### config.mk
export PLATFORM = asap7
export DESIGN_NAME = ps2_scancode_decoder_flat
export DESIGN_NICKNAME = d
export VERILOG_FILES = /design/src/rtl/ps2_kbd_pkg.sv /design/src/rtl/ps2_scancode_decoder_if.sv /design/src/rtl/ps2_ascii_lut.sv /design/src/rtl/ps2_scancode_decoder.sv /design/src/flat_wrapper.sv
export SDC_FILE = /design/constraint.sdc
export NUM_CORES = 1
export LEC_CHECK = 0
export ABC_AREA = 1
export BUFFER_PORTS_ARGS = -buffer_cell BUFx2_ASAP7_75t_R
export CAP_MARGIN = 20
export CORE_MARGIN = 1
export CORE_UTILIZATION = 63
export CORNER = WC
export CTS_BUF_LIST = BUFx2_ASAP7_75t_R BUFx4_ASAP7_75t_R BUFx8_ASAP7_75t_R
export CTS_CLUSTER_SIZE = 30
export DETAILED_ROUTE_END_ITERATION = 8
export PLACE_DENSITY = 0.93
export REMOVE_ABC_BUFFERS = 1
export SYNTH_ARGS = -nofsm -noshare
export SYNTH_HDL_FRONTEND = slang
export SYNTH_SLANG_ARGS = --single-unit
### constraint.sdc
# times in ps, capacitances in fF
create_clock -name clk -period 790 [get_ports clk]
set_input_delay 39.5 -clock clk [delete_from_list [all_inputs] [get_ports clk]]
set_output_delay 39.5 -clock clk [all_outputs]
set_load 2 [all_outputs]
### src/rtl/ps2_kbd_pkg.sv
// Shared constants for the PS/2 set-2 scancode decoder: scancodes, FSM states, modifier bits.
package ps2_kbd_pkg;

    localparam logic [7:0] SC_EXT      = 8'hE0;
    localparam logic [7:0] SC_BRK      = 8'hF0;
    localparam logic [7:0] SC_LSHIFT   = 8'h12;
    localparam logic [7:0] SC_RSHIFT   = 8'h59;
    localparam logic [7:0] SC_CTRL     = 8'h14;
    localparam logic [7:0] SC_CAPS     = 8'h58;
    localparam logic [7:0] SC_BAT      = 8'hAA;
    localparam logic [7:0] SC_ACK      = 8'hFA;
    localparam logic [7:0] SC_ECHO     = 8'hEE;
    localparam logic [7:0] SC_RESEND   = 8'hFE;
    localparam logic [7:0] SC_ERR0     = 8'h00;
    localparam logic [7:0] SC_ERR1     = 8'hFF;
    localparam logic [7:0] SC_KP_SLASH = 8'h4A;
    localparam logic [7:0] SC_ENTER    = 8'h5A;
    localparam logic [7:0] SC_BKSP     = 8'h66;
    localparam logic [7:0] SC_ESC      = 8'h76;

    localparam int unsigned MOD_SHIFT = 0;
    localparam int unsigned MOD_CTRL  = 1;
    localparam int unsigned MOD_CAPS  = 2;

    typedef enum logic {StIdle, StDecode} state_e;

    // Controller chatter (BAT, ACK, echo, resend, overrun) that never forms a key event.
    function automatic logic is_discard(input logic [7:0] b);
        return (b == SC_BAT) || (b == SC_ACK) || (b == SC_ECHO) || (b == SC_RESEND) ||
               (b == SC_ERR0) || (b == SC_ERR1);
    endfunction

endpackage

### src/rtl/ps2_scancode_decoder_if.sv
// Receiver-FIFO pop port plus key-event valid/ready port of the scancode decoder.
interface ps2_scancode_decoder_if;
    logic [7:0] kbd_data;
    logic       kbd_ready;
    logic       kbd_read_enable;
    logic       evt_valid;
    logic       evt_ready;
    logic [7:0] evt_code;
    logic       evt_ext;
    logic       evt_release;
    logic [7:0] evt_ascii;
    logic [2:0] evt_mods;

    modport master (
        input  kbd_data, kbd_ready, evt_ready,
        output kbd_read_enable, evt_valid, evt_code, evt_ext, evt_release, evt_ascii, evt_mods
    );

    modport slave (
        output kbd_data, kbd_ready, evt_ready,
        input  kbd_read_enable, evt_valid, evt_code, evt_ext, evt_release, evt_ascii, evt_mods
    );
endinterface

### src/rtl/ps2_ascii_lut.sv
// Combinational set-2 scancode to ASCII ROM; returns 0x00 for non-printable keys.
module ps2_ascii_lut
    import ps2_kbd_pkg::*;
(
    input  logic       ext,
    input  logic       shift,
    input  logic       caps,
    input  logic [7:0] code,
    output logic [7:0] ascii
);

    logic [7:0] lo;
    logic [7:0] hi;
    logic       letter;

    always_comb begin
        lo = 8'h00;
        hi = 8'h00;
        case (code)
            8'h1C: lo = "a";  8'h32: lo = "b";  8'h21: lo = "c";  8'h23: lo = "d";
            8'h24: lo = "e";  8'h2B: lo = "f";  8'h34: lo = "g";  8'h33: lo = "h";
            8'h43: lo = "i";  8'h3B: lo = "j";  8'h42: lo = "k";  8'h4B: lo = "l";
            8'h3A: lo = "m";  8'h31: lo = "n";  8'h44: lo = "o";  8'h4D: lo = "p";
            8'h15: lo = "q";  8'h2D: lo = "r";  8'h1B: lo = "s";  8'h2C: lo = "t";
            8'h3C: lo = "u";  8'h2A: lo = "v";  8'h1D: lo = "w";  8'h22: lo = "x";
            8'h35: lo = "y";  8'h1A: lo = "z";
            8'h16: begin lo = "1"; hi = "!"; end
            8'h1E: begin lo = "2"; hi = "@"; end
            8'h26: begin lo = "3"; hi = "#"; end
            8'h25: begin lo = "4"; hi = "$"; end
            8'h2E: begin lo = "5"; hi = "%"; end
            8'h36: begin lo = "6"; hi = "^"; end
            8'h3D: begin lo = "7"; hi = "&"; end
            8'h3E: begin lo = "8"; hi = "*"; end
            8'h46: begin lo = "9"; hi = "("; end
            8'h45: begin lo = "0"; hi = ")"; end
            8'h0E: begin lo = 8'h60; hi = "~"; end
            8'h4E: begin lo = "-"; hi = "_"; end
            8'h55: begin lo = "="; hi = "+"; end
            8'h5D: begin lo = 8'h5C; hi = "|"; end
            8'h54: begin lo = "["; hi = "{"; end
            8'h5B: begin lo = "]"; hi = "}"; end
            8'h4C: begin lo = ";"; hi = ":"; end
            8'h52: begin lo = 8'h27; hi = 8'h22; end
            8'h41: begin lo = ","; hi = "<"; end
            8'h49: begin lo = "."; hi = ">"; end
            8'h4A: begin lo = "/"; hi = "?"; end
            8'h29: begin lo = " "; hi = " "; end
            8'h5A: begin lo = 8'h0D; hi = 8'h0D; end
            8'h66: begin lo = 8'h08; hi = 8'h08; end
            8'h76: begin lo = 8'h1B; hi = 8'h1B; end
            default: ;
        endcase
        letter = (lo >= "a") && (lo <= "z");
        if (letter) hi = lo - 8'h20;
    end

    always_comb begin
        ascii = 8'h00;
        if (!ext) begin
            // Caps only affects letters; it inverts shift rather than forcing upper case.
            if (letter) ascii = (shift ^ caps) ? hi : lo;
            else        ascii = shift ? hi : lo;
        end else if (code == SC_KP_SLASH) begin
            ascii = "/";
        end else if (code == SC_ENTER) begin
            ascii = 8'h0D;
        end
    end

endmodule

### src/rtl/ps2_scancode_decoder.sv
// PS/2 set-2 byte stream to key events with modifier tracking and ASCII translation.
// Define PS2_BREAK_EVENTS_EN to emit break (release) events; otherwise breaks only update state.
module ps2_scancode_decoder
    import ps2_kbd_pkg::*;
#(
    parameter int unsigned PREFIX_TIMEOUT = 1_000_000,
    parameter int unsigned TO_W           = 20
) (
    input logic                   clk,
    input logic                   rst,
    ps2_scancode_decoder_if.master bus
);

    state_e state_q, state_d;
    logic   pop;

    logic [7:0]    byte_q;
    logic          ext_q, ext_d, brk_q, brk_d;
    logic [TO_W-1:0] cnt_q, cnt_d;
    logic          lshift_q, lshift_d, rshift_q, rshift_d;
    logic          lctrl_q, lctrl_d, rctrl_q, rctrl_d;
    logic          caps_q, caps_d, caps_held_q, caps_held_d;

    logic          evt_valid_q, evt_valid_d;
    logic [7:0]    evt_code_q, evt_code_d, evt_ascii_q, evt_ascii_d;
    logic          evt_ext_q, evt_ext_d, evt_rel_q, evt_rel_d;
    logic [2:0]    evt_mods_q, evt_mods_d;

    logic          decoding, is_prefix, fake_shift, key_ev, make, emit, rel_in;
    logic [2:0]    mods_n;
    logic [7:0]    ascii;

    always_ff @(posedge clk or posedge rst) begin
        if (rst) state_q <= StIdle;
        else     state_q <= state_d;
    end

    always_comb begin
        state_d = state_q;
        unique case (state_q)
            StIdle:   if (pop) state_d = StDecode;
            StDecode: state_d = StIdle;
            default:  state_d = StIdle;
        endcase
    end

    always_comb begin
        pop = (state_q == StIdle) && !rst && bus.kbd_ready && (!evt_valid_q || bus.evt_ready);
    end

    assign bus.kbd_read_enable = pop;

    assign decoding   = (state_q == StDecode);
    assign is_prefix  = (byte_q == SC_EXT) || (byte_q == SC_BRK);
    assign fake_shift = ext_q && ((byte_q == SC_LSHIFT) || (byte_q == SC_RSHIFT));
    assign key_ev     = decoding && !is_prefix && !is_discard(byte_q) && !fake_shift;
    assign make       = !brk_q;

`ifdef PS2_BREAK_EVENTS_EN
    assign emit   = key_ev;
    assign rel_in = brk_q;
`else
    assign emit   = key_ev && make;
    assign rel_in = 1'b0;
`endif

    always_comb begin
        lshift_d    = lshift_q;
        rshift_d    = rshift_q;
        lctrl_d     = lctrl_q;
        rctrl_d     = rctrl_q;
        caps_d      = caps_q;
        caps_held_d = caps_held_q;
        if (key_ev) begin
            if (!ext_q && byte_q == SC_LSHIFT) lshift_d = make;
            if (!ext_q && byte_q == SC_RSHIFT) rshift_d = make;
            if (byte_q == SC_CTRL) begin
                if (ext_q) rctrl_d = make;
                else       lctrl_d = make;
            end
            // caps_held suppresses toggling on typematic repeats of the caps make code.
            if (!ext_q && byte_q == SC_CAPS) begin
                if (make && !caps_held_q) caps_d = !caps_q;
                caps_held_d = make;
            end
        end
        mods_n            = 3'b000;
        mods_n[MOD_SHIFT] = lshift_d | rshift_d;
        mods_n[MOD_CTRL]  = lctrl_d | rctrl_d;
        mods_n[MOD_CAPS]  = caps_d;
    end

    ps2_ascii_lut u_lut (
        .ext   (ext_q),
        .shift (mods_n[MOD_SHIFT]),
        .caps  (mods_n[MOD_CAPS]),
        .code  (byte_q),
        .ascii (ascii)
    );

    always_comb begin
        ext_d = ext_q;
        brk_d = brk_q;
        cnt_d = cnt_q;
        if (ext_q || brk_q) begin
            if (cnt_q == TO_W'(PREFIX_TIMEOUT - 1)) begin
                ext_d = 1'b0;
                brk_d = 1'b0;
                cnt_d = '0;
            end else begin
                cnt_d = cnt_q + 1'b1;
            end
        end
        if (decoding && is_prefix) begin
            if (byte_q == SC_EXT) ext_d = 1'b1;
            else                  brk_d = 1'b1;
            cnt_d = '0;
        end else if (key_ev || (decoding && fake_shift)) begin
            ext_d = 1'b0;
            brk_d = 1'b0;
            cnt_d = '0;
        end
    end

    always_comb begin
        evt_valid_d = evt_valid_q;
        evt_code_d  = evt_code_q;
        evt_ascii_d = evt_ascii_q;
        evt_ext_d   = evt_ext_q;
        evt_rel_d   = evt_rel_q;
        evt_mods_d  = evt_mods_q;
        if (emit) begin
            evt_valid_d = 1'b1;
            evt_code_d  = byte_q;
            evt_ascii_d = ascii;
            evt_ext_d   = ext_q;
            evt_rel_d   = rel_in;
            evt_mods_d  = mods_n;
        end else if (evt_valid_q && bus.evt_ready) begin
            evt_valid_d = 1'b0;
        end
    end

    always_ff @(posedge clk or posedge rst) begin
        if (rst) begin
            byte_q      <= 8'h00;
            ext_q       <= 1'b0;
            brk_q       <= 1'b0;
            cnt_q       <= '0;
            lshift_q    <= 1'b0;
            rshift_q    <= 1'b0;
            lctrl_q     <= 1'b0;
            rctrl_q     <= 1'b0;
            caps_q      <= 1'b0;
            caps_held_q <= 1'b0;
            evt_valid_q <= 1'b0;
            evt_code_q  <= 8'h00;
            evt_ascii_q <= 8'h00;
            evt_ext_q   <= 1'b0;
            evt_rel_q   <= 1'b0;
            evt_mods_q  <= 3'b000;
        end else begin
            if (pop) byte_q <= bus.kbd_data;
            ext_q       <= ext_d;
            brk_q       <= brk_d;
            cnt_q       <= cnt_d;
            lshift_q    <= lshift_d;
            rshift_q    <= rshift_d;
            lctrl_q     <= lctrl_d;
            rctrl_q     <= rctrl_d;
            caps_q      <= caps_d;
            caps_held_q <= caps_held_d;
            evt_valid_q <= evt_valid_d;
            evt_code_q  <= evt_code_d;
            evt_ascii_q <= evt_ascii_d;
            evt_ext_q   <= evt_ext_d;
            evt_rel_q   <= evt_rel_d;
            evt_mods_q  <= evt_mods_d;
        end
    end

    assign bus.evt_valid   = evt_valid_q;
    assign bus.evt_code    = evt_code_q;
    assign bus.evt_ascii   = evt_ascii_q;
    assign bus.evt_ext     = evt_ext_q;
    assign bus.evt_release = evt_rel_q;
    assign bus.evt_mods    = evt_mods_q;

endmodule

### src/flat_wrapper.sv
// flat-port wrapper written by rule: the top's interface ports become plain ports
module ps2_scancode_decoder_flat import ps2_kbd_pkg::*;
#(
    parameter int unsigned PREFIX_TIMEOUT = 1_000_000,
    parameter int unsigned TO_W           = 20
)
  (clk, rst, bus_kbd_data, bus_kbd_ready, bus_evt_ready, bus_kbd_read_enable, bus_evt_valid, bus_evt_code, bus_evt_ext, bus_evt_release, bus_evt_ascii, bus_evt_mods);
  ps2_scancode_decoder_if bus_i ();
  input logic clk;
  input logic rst;
  input wire logic [$bits(bus_i.kbd_data)-1:0] bus_kbd_data;
  input wire logic [$bits(bus_i.kbd_ready)-1:0] bus_kbd_ready;
  input wire logic [$bits(bus_i.evt_ready)-1:0] bus_evt_ready;
  output wire logic [$bits(bus_i.kbd_read_enable)-1:0] bus_kbd_read_enable;
  output wire logic [$bits(bus_i.evt_valid)-1:0] bus_evt_valid;
  output wire logic [$bits(bus_i.evt_code)-1:0] bus_evt_code;
  output wire logic [$bits(bus_i.evt_ext)-1:0] bus_evt_ext;
  output wire logic [$bits(bus_i.evt_release)-1:0] bus_evt_release;
  output wire logic [$bits(bus_i.evt_ascii)-1:0] bus_evt_ascii;
  output wire logic [$bits(bus_i.evt_mods)-1:0] bus_evt_mods;
  assign bus_i.kbd_data = bus_kbd_data;
  assign bus_i.kbd_ready = bus_kbd_ready;
  assign bus_i.evt_ready = bus_evt_ready;
  assign bus_kbd_read_enable = bus_i.kbd_read_enable;
  assign bus_evt_valid = bus_i.evt_valid;
  assign bus_evt_code = bus_i.evt_code;
  assign bus_evt_ext = bus_i.evt_ext;
  assign bus_evt_release = bus_i.evt_release;
  assign bus_evt_ascii = bus_i.evt_ascii;
  assign bus_evt_mods = bus_i.evt_mods;
  ps2_scancode_decoder #(.PREFIX_TIMEOUT(PREFIX_TIMEOUT), .TO_W(TO_W)) u_core (.clk(clk), .rst(rst), .bus(bus_i));
endmodule
==> metrics.md, run 1 <==
| Metric | Value |
|---|---|
| Worst rel slew slack | about two fifths |
| RSZ-0062 raised after global routing | false |
| Largest area contributor in the synthesized netlist | DFFASRHQNx1 |
| Crit share post-route | approximately 91% |
| # diodes | 0 |
| Synthesis-to-finish area growth | 11.26% |
| Wl on M2 | about 490 um |
| Mapped Area | 73.15 um2 |
| CTS tree | done |
| Worst Skew | 6.609 ps |
| Yosys synthesis warning count | 1 |
| Die Wd | around 13 um |
| Detail Placement HPWL | between 1000 and 1500 um |
| Register area share after synthesis | 29.54% |
| Worst-path fanout max | 9 |
| Hold/Removal Path Class | in -> async |
| CTS hold repair buffers | 10 |
| Post-Syn Instances | about 620 |
| Vias | about 5400 |
| Critical-path top delay cell | DFFASRHQNx1 |
| Post-synth top area share | slightly below 30% |
| Hold Vio Cnt, Final | 0 |
| Worst skew pair latency | 91 ps |
| Final #Nets | 724 |
| Worst endpoint data arrival time | roughly 780 ps |
| Final setup vio count | 0 |
| Root buf cell | BUFx4 |
| Via-to-Cell Ratio | a little under 7 |
| All-Layer GR Usage | roughly 11% |
| Placement Setup Slack | 89.52 ps |
| Status | completed |
| Num CTS Buffers | 9 |
| Core Area | 113.2 um2 |
| Height of the die | approximately 13 um |
| CP endpoint kind | flip-flop |
| Crit Path Class | reg -> reg |
| Largest net degree at the start of global routing | 31 |
| Fraction of final layout cells with drive strength greater than 1 | between 10% and 20% |
| Pwr per Cell Area | 3052 nW/um2 |
| Pre-Repair DR Iteration Count | 4 |
| Final TNS setup | 0 ps |
| Synth Register Bits | 57 |
| Clock Sinks | 57 |
| WL/cell | between 1.5 and 2 um |
| Setup Buffers After CTS | 0 |
| DRC violations left | 0 |
| Number of core rows | 39 |
| Maximum buffer depth of the clock tree | 2 |
| Inst Count DP | between 700 and 800 |
| Critical-path cell list | NAND2x1 > NOR2x1 > NAND2x1 > NAND2x1 > NOR2x1 > NAND2x1 > NOR2x1 > AND2x2 > NAND3x1 > OAI21x1 > NAND2x1 > AO21x1 > OAI21x1 |
| Syn Area/Cell | 0.1186 um2 |
| Yosys cell types | 37 |
| Post_cts resized | 0 |
| Static Leak | between 800 and 900 nW |
| M4 routed WL | around 150 um |
| IO Pins | 35 |
| Synth top area cells | DFFASRHQNx1 30%, NOR2x1 13%, NAND2x1 11%, AO21x1 5.6%, AOI21x1 4.5% |
| Initial Utilization | 64.64% |
| H-Tree Level Count | 3 |
| IO buf count | 32 |
| First-pass GRT wire length | between 2000 and 2500 um |
| Setup ws final | ~73 ps |
| Final slew viol count | 0 |
| Reg clk slew, reported paths | 34 ps |
| CP most frequent cell | NAND2x1 |
| Vias in the first global route | 5180 |
| Worst reg2reg startpoint | u_core.byte_q[4] |
| Antenna Nets Post-Route | 0 |
| Wire length on M3 | ~760 um |
| Finished Layout Cells | approximately 800 |
| Setup crit start | u_core.byte_q[4] |
| Max Cap Viol | 0 |
| Peak VDD IR | 0.002070 V |
| Max Clk Rate | roughly 1400 MHz |
| Gr ovfl total | 0 |
| Final WL | around 1400 um |
| Required @ worst endpoint | 852 ps |
| Full die area | 163.2 um2 |
| Worst slew pin tran | approximately 190 ps |
| Kind of start point of the critical path | flip-flop |
| Placer Congestion | approximately 0.65 |
| Fin crit period | 717.1 ps |
| 1st-iter DRT viols | 140 |
| CP peak stage delay | 161 ps |
[final cells by class]
| type | instances | area (um2) |
|---|---|---|
| inverters | 85 | 4.126 |
| multi-input cells | 453 | 45.59 |
| clock buffers | 9 | 0.9185 |
| fillers | 542 | 31.77 |
| flip-flops and latches | 57 | 21.61 |
| well taps | 78 | 2.274 |
| tie cells | 59 | 2.581 |
| repair buffers | 47 | 3.426 |
| clock inverters | 7 | 0.8602 |
[cells in the final DEF (no fill, tap or decap), drive strengths merged, types with 2 or more instances in the layout]
master,netlist,routed
OR4,6,6
AND3,30,30
NAND2,112,112
AO21,48,48
AOI21,28,28
OR3,2,2
NOR2,118,118
AOI22,3,3
BUF,20,56
OAI21,23,23
AND2,25,25
TIEHI,1,57
DFFASRHQN,57,57
NAND3,13,13
OA21,9,9
OR2,4,4
INV,85,91
AND4,7,7
AO32,6,6
NOR3,13,13
AND5,2,2
TIELO,1,2
[flip-flops by register name (all words and copies together), names as in the netlist]
name,cells
u_core.cnt_q,20
u_core.bus.evt_code,8
u_core.byte_q,8
u_core.bus.evt_ascii,7
u_core.bus.evt_mods,3
u_core.brk_q,1
u_core.bus.evt_ext,1
u_core.bus.evt_valid,1
u_core.caps_held_q,1
u_core.caps_q,1
u_core.decoding,1
u_core.ext_q,1
u_core.lctrl_q,1
u_core.lshift_q,1
u_core.rctrl_q,1
u_core.rshift_q,1
[where the power goes]
part	switching, mW	leakage (nW)	internal (mW)
Sequential	0.0135	117	0.0677
Clock	0.0292	25.6	0.0200
Combinational	0.0745	712	0.0427
Total	0.117	855	0.130
[layer usage]
metal  global-route usage [%]  share of wire (%)
M2                      24.47                 34
M3                      24.14                 53
M4                      2.502                 11
M5                      2.257                1.8
M6                          0                  0
M7                          0                  0
[critical path: cells and delay by family, from the launching register on]
family           cells  cell delay, ps
AND/OR/NAND/NOR     10             395
flip-flops           1             161
AO/OA/AOI/OAI        3             129
[kinds of logic (layout without fill, tap and decap cells)]
group	Yosys count	after routing	share of synthesized area, %
simple gates	333	333	44.97
other cells	2	59	0.1196
flops	57	57	29.54
buf+inv	105	148	8.013
xor+xnor	1	1	0.2193
compound gates	119	119	17.14
[worst paths after layout]
path                       slack (ps)  depth (start not counted)                 endpoint
min in group clk                   19                          4         u_core.byte_q[7]
max                                73                         13  u_core.bus.evt_ascii[4]
min                                 3                          3         u_core.cnt_q[16]
max in group asynchronous         610                          4         u_core.byte_q[0]
min reg2reg                        83                          1   u_core.bus.evt_mods[1]
max reg2reg                        73                         13  u_core.bus.evt_ascii[4]
[synthesized netlist by cell type (all sizes together)]
| library cell | number |
|---|---|
| AND2 | 25 |
| AND3 | 30 |
| AND4 | 7 |
| AND5 | 2 |
| AO21 | 48 |
| AO32 | 6 |
| AOI21 | 28 |
| AOI211 | 1 |
| AOI22 | 3 |
| BUF | 20 |
| DFFASRHQN | 57 |
| INV | 85 |
| NAND2 | 112 |
| NAND3 | 13 |
| NOR2 | 118 |
| NOR3 | 13 |
| OA21 | 9 |
| OAI21 | 23 |
| OAI22 | 1 |
| OR2 | 4 |
| OR3 | 2 |
| OR4 | 6 |
| OR5 | 1 |
| TIEHI | 1 |
| TIELO | 1 |
| XOR2 | 1 |
[metrics by stage]
step | power, mW | hold WS, ps | instance area (um2) | utilization, %
final | 0.2484 | 3.209 | 81.39 | 71.92
after detailed placement | 0.1990 | 81.88 | 78.88 | 69.71
after CTS | 0.2484 | 2.877 | 81.39 | 71.92
after floorplan | 0.1777 | 66.58 | 73.88 | -
after global routing | 0.2580 | 3.169 | 81.39 | 71.92
after global placement | 0.1960 | 81.08 | 78.88 | 69.71
(Power assumes the default switching activity.)
==> run 2: changes to the inputs <==
--- a/config.mk
+++ b/config.mk
@@ -8,12 +8,15 @@
 export ABC_AREA = 1
 export BUFFER_PORTS_ARGS = -buffer_cell BUFx2_ASAP7_75t_R
 export CAP_MARGIN = 20
+export CELL_PAD_IN_SITES_DETAIL_PLACEMENT = 1
+export CELL_PAD_IN_SITES_GLOBAL_PLACEMENT = 2
 export CORE_MARGIN = 1
-export CORE_UTILIZATION = 63
+export CORE_UTILIZATION = 41
 export CORNER = WC
 export CTS_BUF_LIST = BUFx2_ASAP7_75t_R BUFx4_ASAP7_75t_R BUFx8_ASAP7_75t_R
 export CTS_CLUSTER_SIZE = 30
 export DETAILED_ROUTE_END_ITERATION = 8
+export GPL_TIMING_DRIVEN = 0
 export PLACE_DENSITY = 0.93
 export REMOVE_ABC_BUFFERS = 1
 export SYNTH_ARGS = -nofsm -noshare
==> run 2 against run 1 <==
Via count decreased by 2.0%. Combinational power is essentially flat. Non-clock buffer count grew 1. Routed wire length increased by 10%. Critical path depth fell by 2. Flip-flop and latch count unchanged. Critical endpoint is now u_core.cnt_q[16].
==> metrics.md, run 2 (synthesized netlist as in run 1, its figures left out) <==
| Metric | Value |
|---|---|
| Worst endpoint data arrival time | 799 ps (+21 ps) |
| Initial Utilization | 41.62% (-23 points) |
| Number of core rows | 49 (+26%) |
| Static Leak | 873.8 nW (+2.2%) |
| CTS tree | done |
| First-pass GRT wire length | 2553 um (+7.4%) |
| Vias in the first global route | 5271 (+1.8%) |
| Synthesis-to-finish area growth | 12.66% |
| Detail Placement HPWL | 1276 um (+12%) |
| RSZ-0062 raised after global routing | false |
| Worst slew pin tran | 183.0 ps (-11.25 ps) |
| Max Cap Viol | 0 (unchanged) |
| Int Pwr | 0.1337 mW (+2.5%) |
| Max layer used | M5 |
| M4 routed WL | 90 um (-40%) |
| Setup Buffers After CTS | 0 (unchanged) |
| Comb power frac | 48.3% (+0.8 points) |
| Commonest cells after routing, fill and taps aside | 111 x NOR2x1, 93 x NAND2x1, 72 x INVx1, 57 x DFFASRHQNx1, 57 x TIEHIx1 |
| WL/cell | 1.915 um (+7.4%) |
| Crit share post-route | 93.48% (+2.7 points) |
| Via-to-Cell Ratio | 6.470 (-4.4%) |
| CP endpoint kind | flip-flop |
| Biggest register | u_core.cnt_q |
| CP peak stage delay | 158 ps (-2 ps) |
| Status | completed |
| Fin crit period | 738.5 ps (+21.46 ps) |
| IO buf count | 32 (unchanged) |
| Clock Sinks | 57 (unchanged) |
| Vias | 5273 (-2.0%) |
| Peak VDD IR | 0.0007564 V (-63%) |
| Fraction of final layout cells with drive strength greater than 1 | 19.94% (+0.28 points) |
| Antenna Nets Post-Route | 0 (unchanged) |
| Placer Congestion | 0.5711 (-12%) |
| Worst-path fanout max | 22 (+13) |
| Final slew viol count | 0 (unchanged) |
| 1st-iter DRT viols | 81 (-42%) |
| Wire length on M3 | 811 um (+7.4%) |
| Required @ worst endpoint | 851 ps (about the same) |
| Sequential share of power | 32.9% (+0.2 points) |
| Sw Ratio | 45.35% (-1.8 points) |
| Num CTS Buffers | 9 (unchanged) |
| Final #Nets | 725 (+0.14%) |
| Height of the die | 15.36 um (+20%) |
| Maximum buffer depth of the clock tree | 2 (unchanged) |
| Setup ws final | 51.47 ps (-21.46 ps) |
| Leading cell type in the layout, fill and taps excluded | NOR2x1 |
| Crit Path Class | reg -> reg |
| Root buf cell | BUFx4 |
| Kind of start point of the critical path | flip-flop |
| Critical-path cell list | NOR2x1 > AND2x2 > OAI21x1 > AND2x2 > AND2x2 > NOR2x1 > NAND2x2 > INVx2 > OR3x1 > AOI21x1 > AND2x2 |
| Largest net degree at the start of global routing | 31 (unchanged) |
| Worst Skew | 5.932 ps (-0.6771 ps) |
| Core Area | 175.7 um2 (+55%) |
| Total power | 0.2462 mW (-0.89%) |
| Final WL | 1561 um (+10%) |
| Hold Vio Cnt, Final | 0 (unchanged) |
| Hold/Removal Path Class | in -> async |
| CP most frequent cell | AND2x2 |
| Critical-path top delay cell | DFFASRHQNx1 |
| All-Layer GR Usage | 8.529% (-2.5 points) |
| Clock network fraction of total power | 18.8% (-1.0 points) |
| DRC violations left | 0 (unchanged) |
| Worst skew pair latency | 89 ps (-2 ps) |
| Reg clk slew, reported paths | 30 ps (-4 ps) |
| Max Clk Rate | 1354 MHz (-2.9%) |
| Pre-Repair DR Iteration Count | 3 (-1) |
| H-Tree Level Count | 3 (unchanged) |
| Worst rel slew slack | 42.82% (+3.5 points) |
| Final setup vio count | 0 (unchanged) |
| Placement Setup Slack | -64.02 ps (-153.5 ps) |
| Max reg flops | 20 (unchanged) |
| Gr ovfl total | 0 (unchanged) |
| Die Wd | 15.36 um (+20%) |
| Psw | 0.1116 mW (-4.7%) |
| # diodes | 0 (unchanged) |
| Pwr per Cell Area | 2987 nW/um2 (-2.1%) |
| Full die area | 235.8 um2 (+44%) |
| Wl on M2 | 630 um (+30%) |
| IO Pins | 35 (unchanged) |
[run 2: power by group through the flow]
stage               logic (mW)  clock network, mW  registers (mW)
finish                   0.119             0.0462          0.0810
global route             0.126             0.0497          0.0821
CTS                      0.120             0.0473          0.0811
detailed placement       0.119                  0          0.0824
global placement         0.115                  0          0.0821
floorplan               0.0967                  0          0.0810
[run 2: final timing paths]
check	startpoint	to	slack (ps)	cells past startpoint
setup / recovery	u_core.byte_q[4]	u_core.cnt_q[16]	51	11
hold / removal	rst	u_core.bus.evt_ext	14	4
setup reg to reg	u_core.byte_q[4]	u_core.cnt_q[16]	51	11
hold reg to reg	u_core.bus.evt_ascii[6]	u_core.bus.evt_ascii[6]	82	1
max in group asynchronous	rst	u_core.byte_q[1]	638	6
min in group clk	bus_kbd_data[2]	u_core.byte_q[2]	23	4
[run 2: timing repair]
item / 4_1_cts / 5_1_grt
hold endpoints to repair: 22 / 0
hold buffers: 11 / 0
endpoints found under the setup margin: 12 / 0
gates resized for setup: 2 / 0
[run 2: critical path: cells and delay by family (launching register included)]
kind | cells | cell delay [ps]
buffers and inverters | 1 | 70
and+or+nand+nor | 8 | 440
AOI/OAI and AO/OA | 2 | 38
DFF | 1 | 158
[run 2: cell type report]
class | instances | area (um2)
Clock buffer | 12 | 1.239
Clock inverter | 3 | 0.2041
Fill cell | 1280 | 93.34
Inverter | 85 | 4.141
Multi-Input combinational cell | 453 | 45.65
Sequential cell | 57 | 21.61
Tap cell | 98 | 2.858
Tie cell | 59 | 2.581
Timing Repair Buffer | 48 | 4.126
[run 2: routing by layer]
layer	global-route usage, %	vias to the layer above
M7	0	-
M6	0	0
M5	2.126	0
M4	1.976	26
M3	17.94	180
M2	19.26	2960
M1	-	2107
[run 2: stage by stage]
step / util [%] / instances / hold slack, ps / setup TNS (ps) / cell area, um2
detailed placement: 45.57 / 789 / 61.41 / -368.1 / 80.09
finish: 46.89 / 815 / 14.34 / 0 / 82.41
global route: 46.89 / 815 / 8.623 / 0 / 82.41
floorplan: - / 654 / 66.58 / 0 / 73.88
global placement: 44.99 / 784 / 82.87 / -301.5 / 79.07
CTS: 46.89 / 815 / 10.36 / 0 / 82.41
==> run 3: changes to the inputs <==
--- a/config.mk
+++ b/config.mk
@@ -6,8 +6,8 @@
 export NUM_CORES = 1
 export LEC_CHECK = 0
 export ABC_AREA = 1
-export BUFFER_PORTS_ARGS = -buffer_cell BUFx2_ASAP7_75t_R
-export CAP_MARGIN = 20
+export BUFFER_PORTS_ARGS = -buffer_cell BUFx4_ASAP7_75t_R
+export CAP_MARGIN = 30
 export CELL_PAD_IN_SITES_DETAIL_PLACEMENT = 1
 export CELL_PAD_IN_SITES_GLOBAL_PLACEMENT = 2
 export CORE_MARGIN = 1
@@ -17,6 +17,7 @@
 export CTS_CLUSTER_SIZE = 30
 export DETAILED_ROUTE_END_ITERATION = 8
 export GPL_TIMING_DRIVEN = 0
+export MAX_ROUTING_LAYER = M5
 export PLACE_DENSITY = 0.93
 export REMOVE_ABC_BUFFERS = 1
 export SYNTH_ARGS = -nofsm -noshare
==> run 3 against run 2 <==
Clock skew up 0.84 ps. Critical endpoint unchanged. Routed wire length down 1.2%. Global-route usage up 2.3 points. Highest routed layer unchanged. Flip-flop and latch count unchanged. Largest cell class unchanged. Critical path depth up 1. Sequential share of layout area down 0.28 points.
==> metrics.md, run 3 (synthesized netlist as in run 1, its figures left out) <==
| Metric | Value |
|---|---|
| Leading cell type in the layout, fill and taps excluded | NOR2x1 |
| Final #Nets | 724 (-0.14%) |
| Biggest register | u_core.cnt_q |
| Final slew viol count | 0 (unchanged) |
| CP most frequent cell | AND2x2 |
| Maximum buffer depth of the clock tree | 2 (unchanged) |
| Crit share post-route | 93.18% (-0.30 points) |
| Required @ worst endpoint | 853 ps (+2 ps) |
| Root buf cell | BUFx4 |
| Status | completed |
| DRC violations left | 0 (unchanged) |
| Max Cap Viol | 0 (unchanged) |
| Core Util, Final | 47.39% (+0.50 points) |
| Max layer used | M5 |
| Final setup vio count | 0 (unchanged) |
| CP peak stage delay | 151 ps (-7 ps) |
| Worst Skew | 6.768 ps (+0.8360 ps) |
| WL/cell | 1.892 um (-1.2%) |
| Die Wd | 15.36 um (unchanged) |
| Worst slew pin tran | 181.3 ps (-1.709 ps) |
| Hold Vio Cnt, Final | 0 (unchanged) |
| Hold/Removal Path Class | in -> reg |
| Worst skew pair latency | 92 ps (+3 ps) |
| Largest net degree at the start of global routing | 32 (+3.2%) |
| Critical-path top delay cell | DFFASRHQNx1 |
| # diodes | 0 (unchanged) |
| Vias in the first global route | 5048 (-4.2%) |
| Full die area | 235.8 um2 (unchanged) |
| IO buf count | 32 (unchanged) |
| Final WL | 1542 um (-1.2%) |
| Crit Path Class | reg -> reg |
| Clock Sinks | 57 (unchanged) |
| Worst rel slew slack | 43.35% (+0.53 points) |
| Via-to-Cell Ratio | 6.341 (-2.0%) |
| Pwr per Cell Area | 3067 nW/um2 (+2.7%) |
| Vias | 5168 (-2.0%) |
| Max Clk Rate | 1358 MHz (+0.32%) |
| Synthesis-to-finish area growth | 13.85% |
| Fin crit period | 736.2 ps (-2.370 ps) |
| Placer Congestion | 0.6397 (+12%) |
| CP endpoint kind | flip-flop |
| RSZ-0062 raised after global routing | false |
| Fraction of final layout cells with drive strength greater than 1 | 19.94% (unchanged) |
| Placed Area | 80.79 um2 (+0.87%) |
| Reg clk slew, reported paths | 31 ps (+2 ps) |
| Commonest cells after routing, fill and taps aside | 111 x NOR2x1, 93 x NAND2x1, 72 x INVx1, 57 x DFFASRHQNx1, 57 x TIEHIx1 |
| Worst endpoint data arrival time | 799 ps (about the same) |
| Initial Utilization | 41.62% (unchanged) |
| Peak VDD IR | 0.0007169 V (-5.2%) |
| Wl on M2 | 659 um (+4.6%) |
| Critical-path cell list | INVx4 > NAND2x2 > NOR2x2 > OAI21x1 > AND2x2 > AND2x2 > NOR2x1 > NAND2x2 > INVx2 > OR3x1 > AOI21x1 > AND2x2 |
| All-Layer GR Usage | 10.87% (+2.3 points) |
| M4 routed WL | 68 um (-24%) |
| Kind of start point of the critical path | flip-flop |
| Fill count | 1245 (-2.7%) |
| Finished Layout Cells | 815 (unchanged) |
| Number of core rows | 49 (unchanged) |
| H-Tree Level Count | 3 (unchanged) |
| Post-route cell area | 83.28 um2 (+1.1%) |
| Max reg flops | 20 (unchanged) |
| Wire length on M3 | 789 um (-2.7%) |
| 1st-iter DRT viols | 111 (+37%) |
| IO Pins | 35 (unchanged) |
| Gr ovfl total | 0 (unchanged) |
| Pre-Repair DR Iteration Count | 3 (unchanged) |
| Antenna Nets Post-Route | 0 (unchanged) |
| Num CTS Buffers | 9 (unchanged) |
| Inst Count DP | 788 (-0.13%) |
| Placement Setup Slack | -59.48 ps (+4.548 ps) |
| Worst-path fanout max | 22 (unchanged) |
| First-pass GRT wire length | 2503 um (-2.0%) |
| Detail Placement HPWL | 1258 um (-1.5%) |
| CTS tree | done |
| Setup ws final | 53.84 ps (+2.370 ps) |
| Static Leak | 903.8 nW (+3.4%) |
| Height of the die | 15.36 um (unchanged) |
| Core Area | 175.7 um2 (unchanged) |
==> run 3: routing by layer <==
layer | vias to the layer above | GRT usage, %
M7 | - | -
M3 | 152 | 17.29
M6 | 0 | -
M1 | 2106 | -
M2 | 2891 | 19.56
M4 | 19 | 1.619
M5 | 0 | 2.019
==> run 3: final cells by class <==
| cell class | count | area, um2 | share of cell area [%] |
|---|---|---|---|
| flip-flops and latches | 57 | 21.61 | 25.95 |
| well taps | 98 | 2.858 | 3.431 |
| multi-input cells | 453 | 45.65 | 54.81 |
| repair buffers | 47 | 4.841 | 5.812 |
| clock buffers | 10 | 1.094 | 1.313 |
| inverters | 85 | 4.141 | 4.972 |
| tie cells | 59 | 2.581 | 3.099 |
| clock inverters | 6 | 0.5103 | 0.6127 |
==> run 3: what timing repair did <==
| item | CTS | global route |
|---|---|---|
| setup buffers | 0 | 3 |
| gates resized for setup | 1 | 1 |
| endpoints found under the hold margin | 27 | 7 |
| endpoints found under the setup margin | 11 | 3 |
| hold buffers | 1 | 7 |
==> run 3: final timing paths <==
path                                      endpoint  slack (ps)  cells after the start               startpoint
max                               u_core.cnt_q[16]          54                     12         u_core.byte_q[1]
min                               u_core.byte_q[6]           8                      3          bus_kbd_data[6]
max reg2reg                       u_core.cnt_q[16]          54                     12         u_core.byte_q[1]
min reg2reg                u_core.bus.evt_ascii[6]          84                      1  u_core.bus.evt_ascii[6]
max in group asynchronous         u_core.byte_q[3]         662                      4                      rst
min in group asynchronous       u_core.bus.evt_ext          13                      3                      rst
==> run 3: report_power, final <==
part / internal [mW] / switching (mW)
clock: 0.0223 / 0.0276
combinational: 0.0492 / 0.0754
sequential: 0.0677 / 0.0124
total: 0.139 / 0.115
==> run 3: worst max-delay path, delay by kind of cell (launching register included) <==
kind            cells  cell delay [ps]
compound gates      2               37
flops               1              151
buf+inv             2              105
simple gates        8              407
==> run 3: stage by stage <==
| stage | power (mW) | TNS (ps) | hold slack, ps |
|---|---|---|---|
| after CTS | 0.2561 | 0 | 2.262 |
| final | 0.2554 | 0 | 8.341 |
| after floorplan | 0.1777 | 0 | 66.58 |
| after global routing | 0.2670 | 0 | 1.719 |
| after detailed placement | 0.2061 | -326.4 | 85.31 |
| after global placement | 0.2030 | -301.0 | 82.85 |
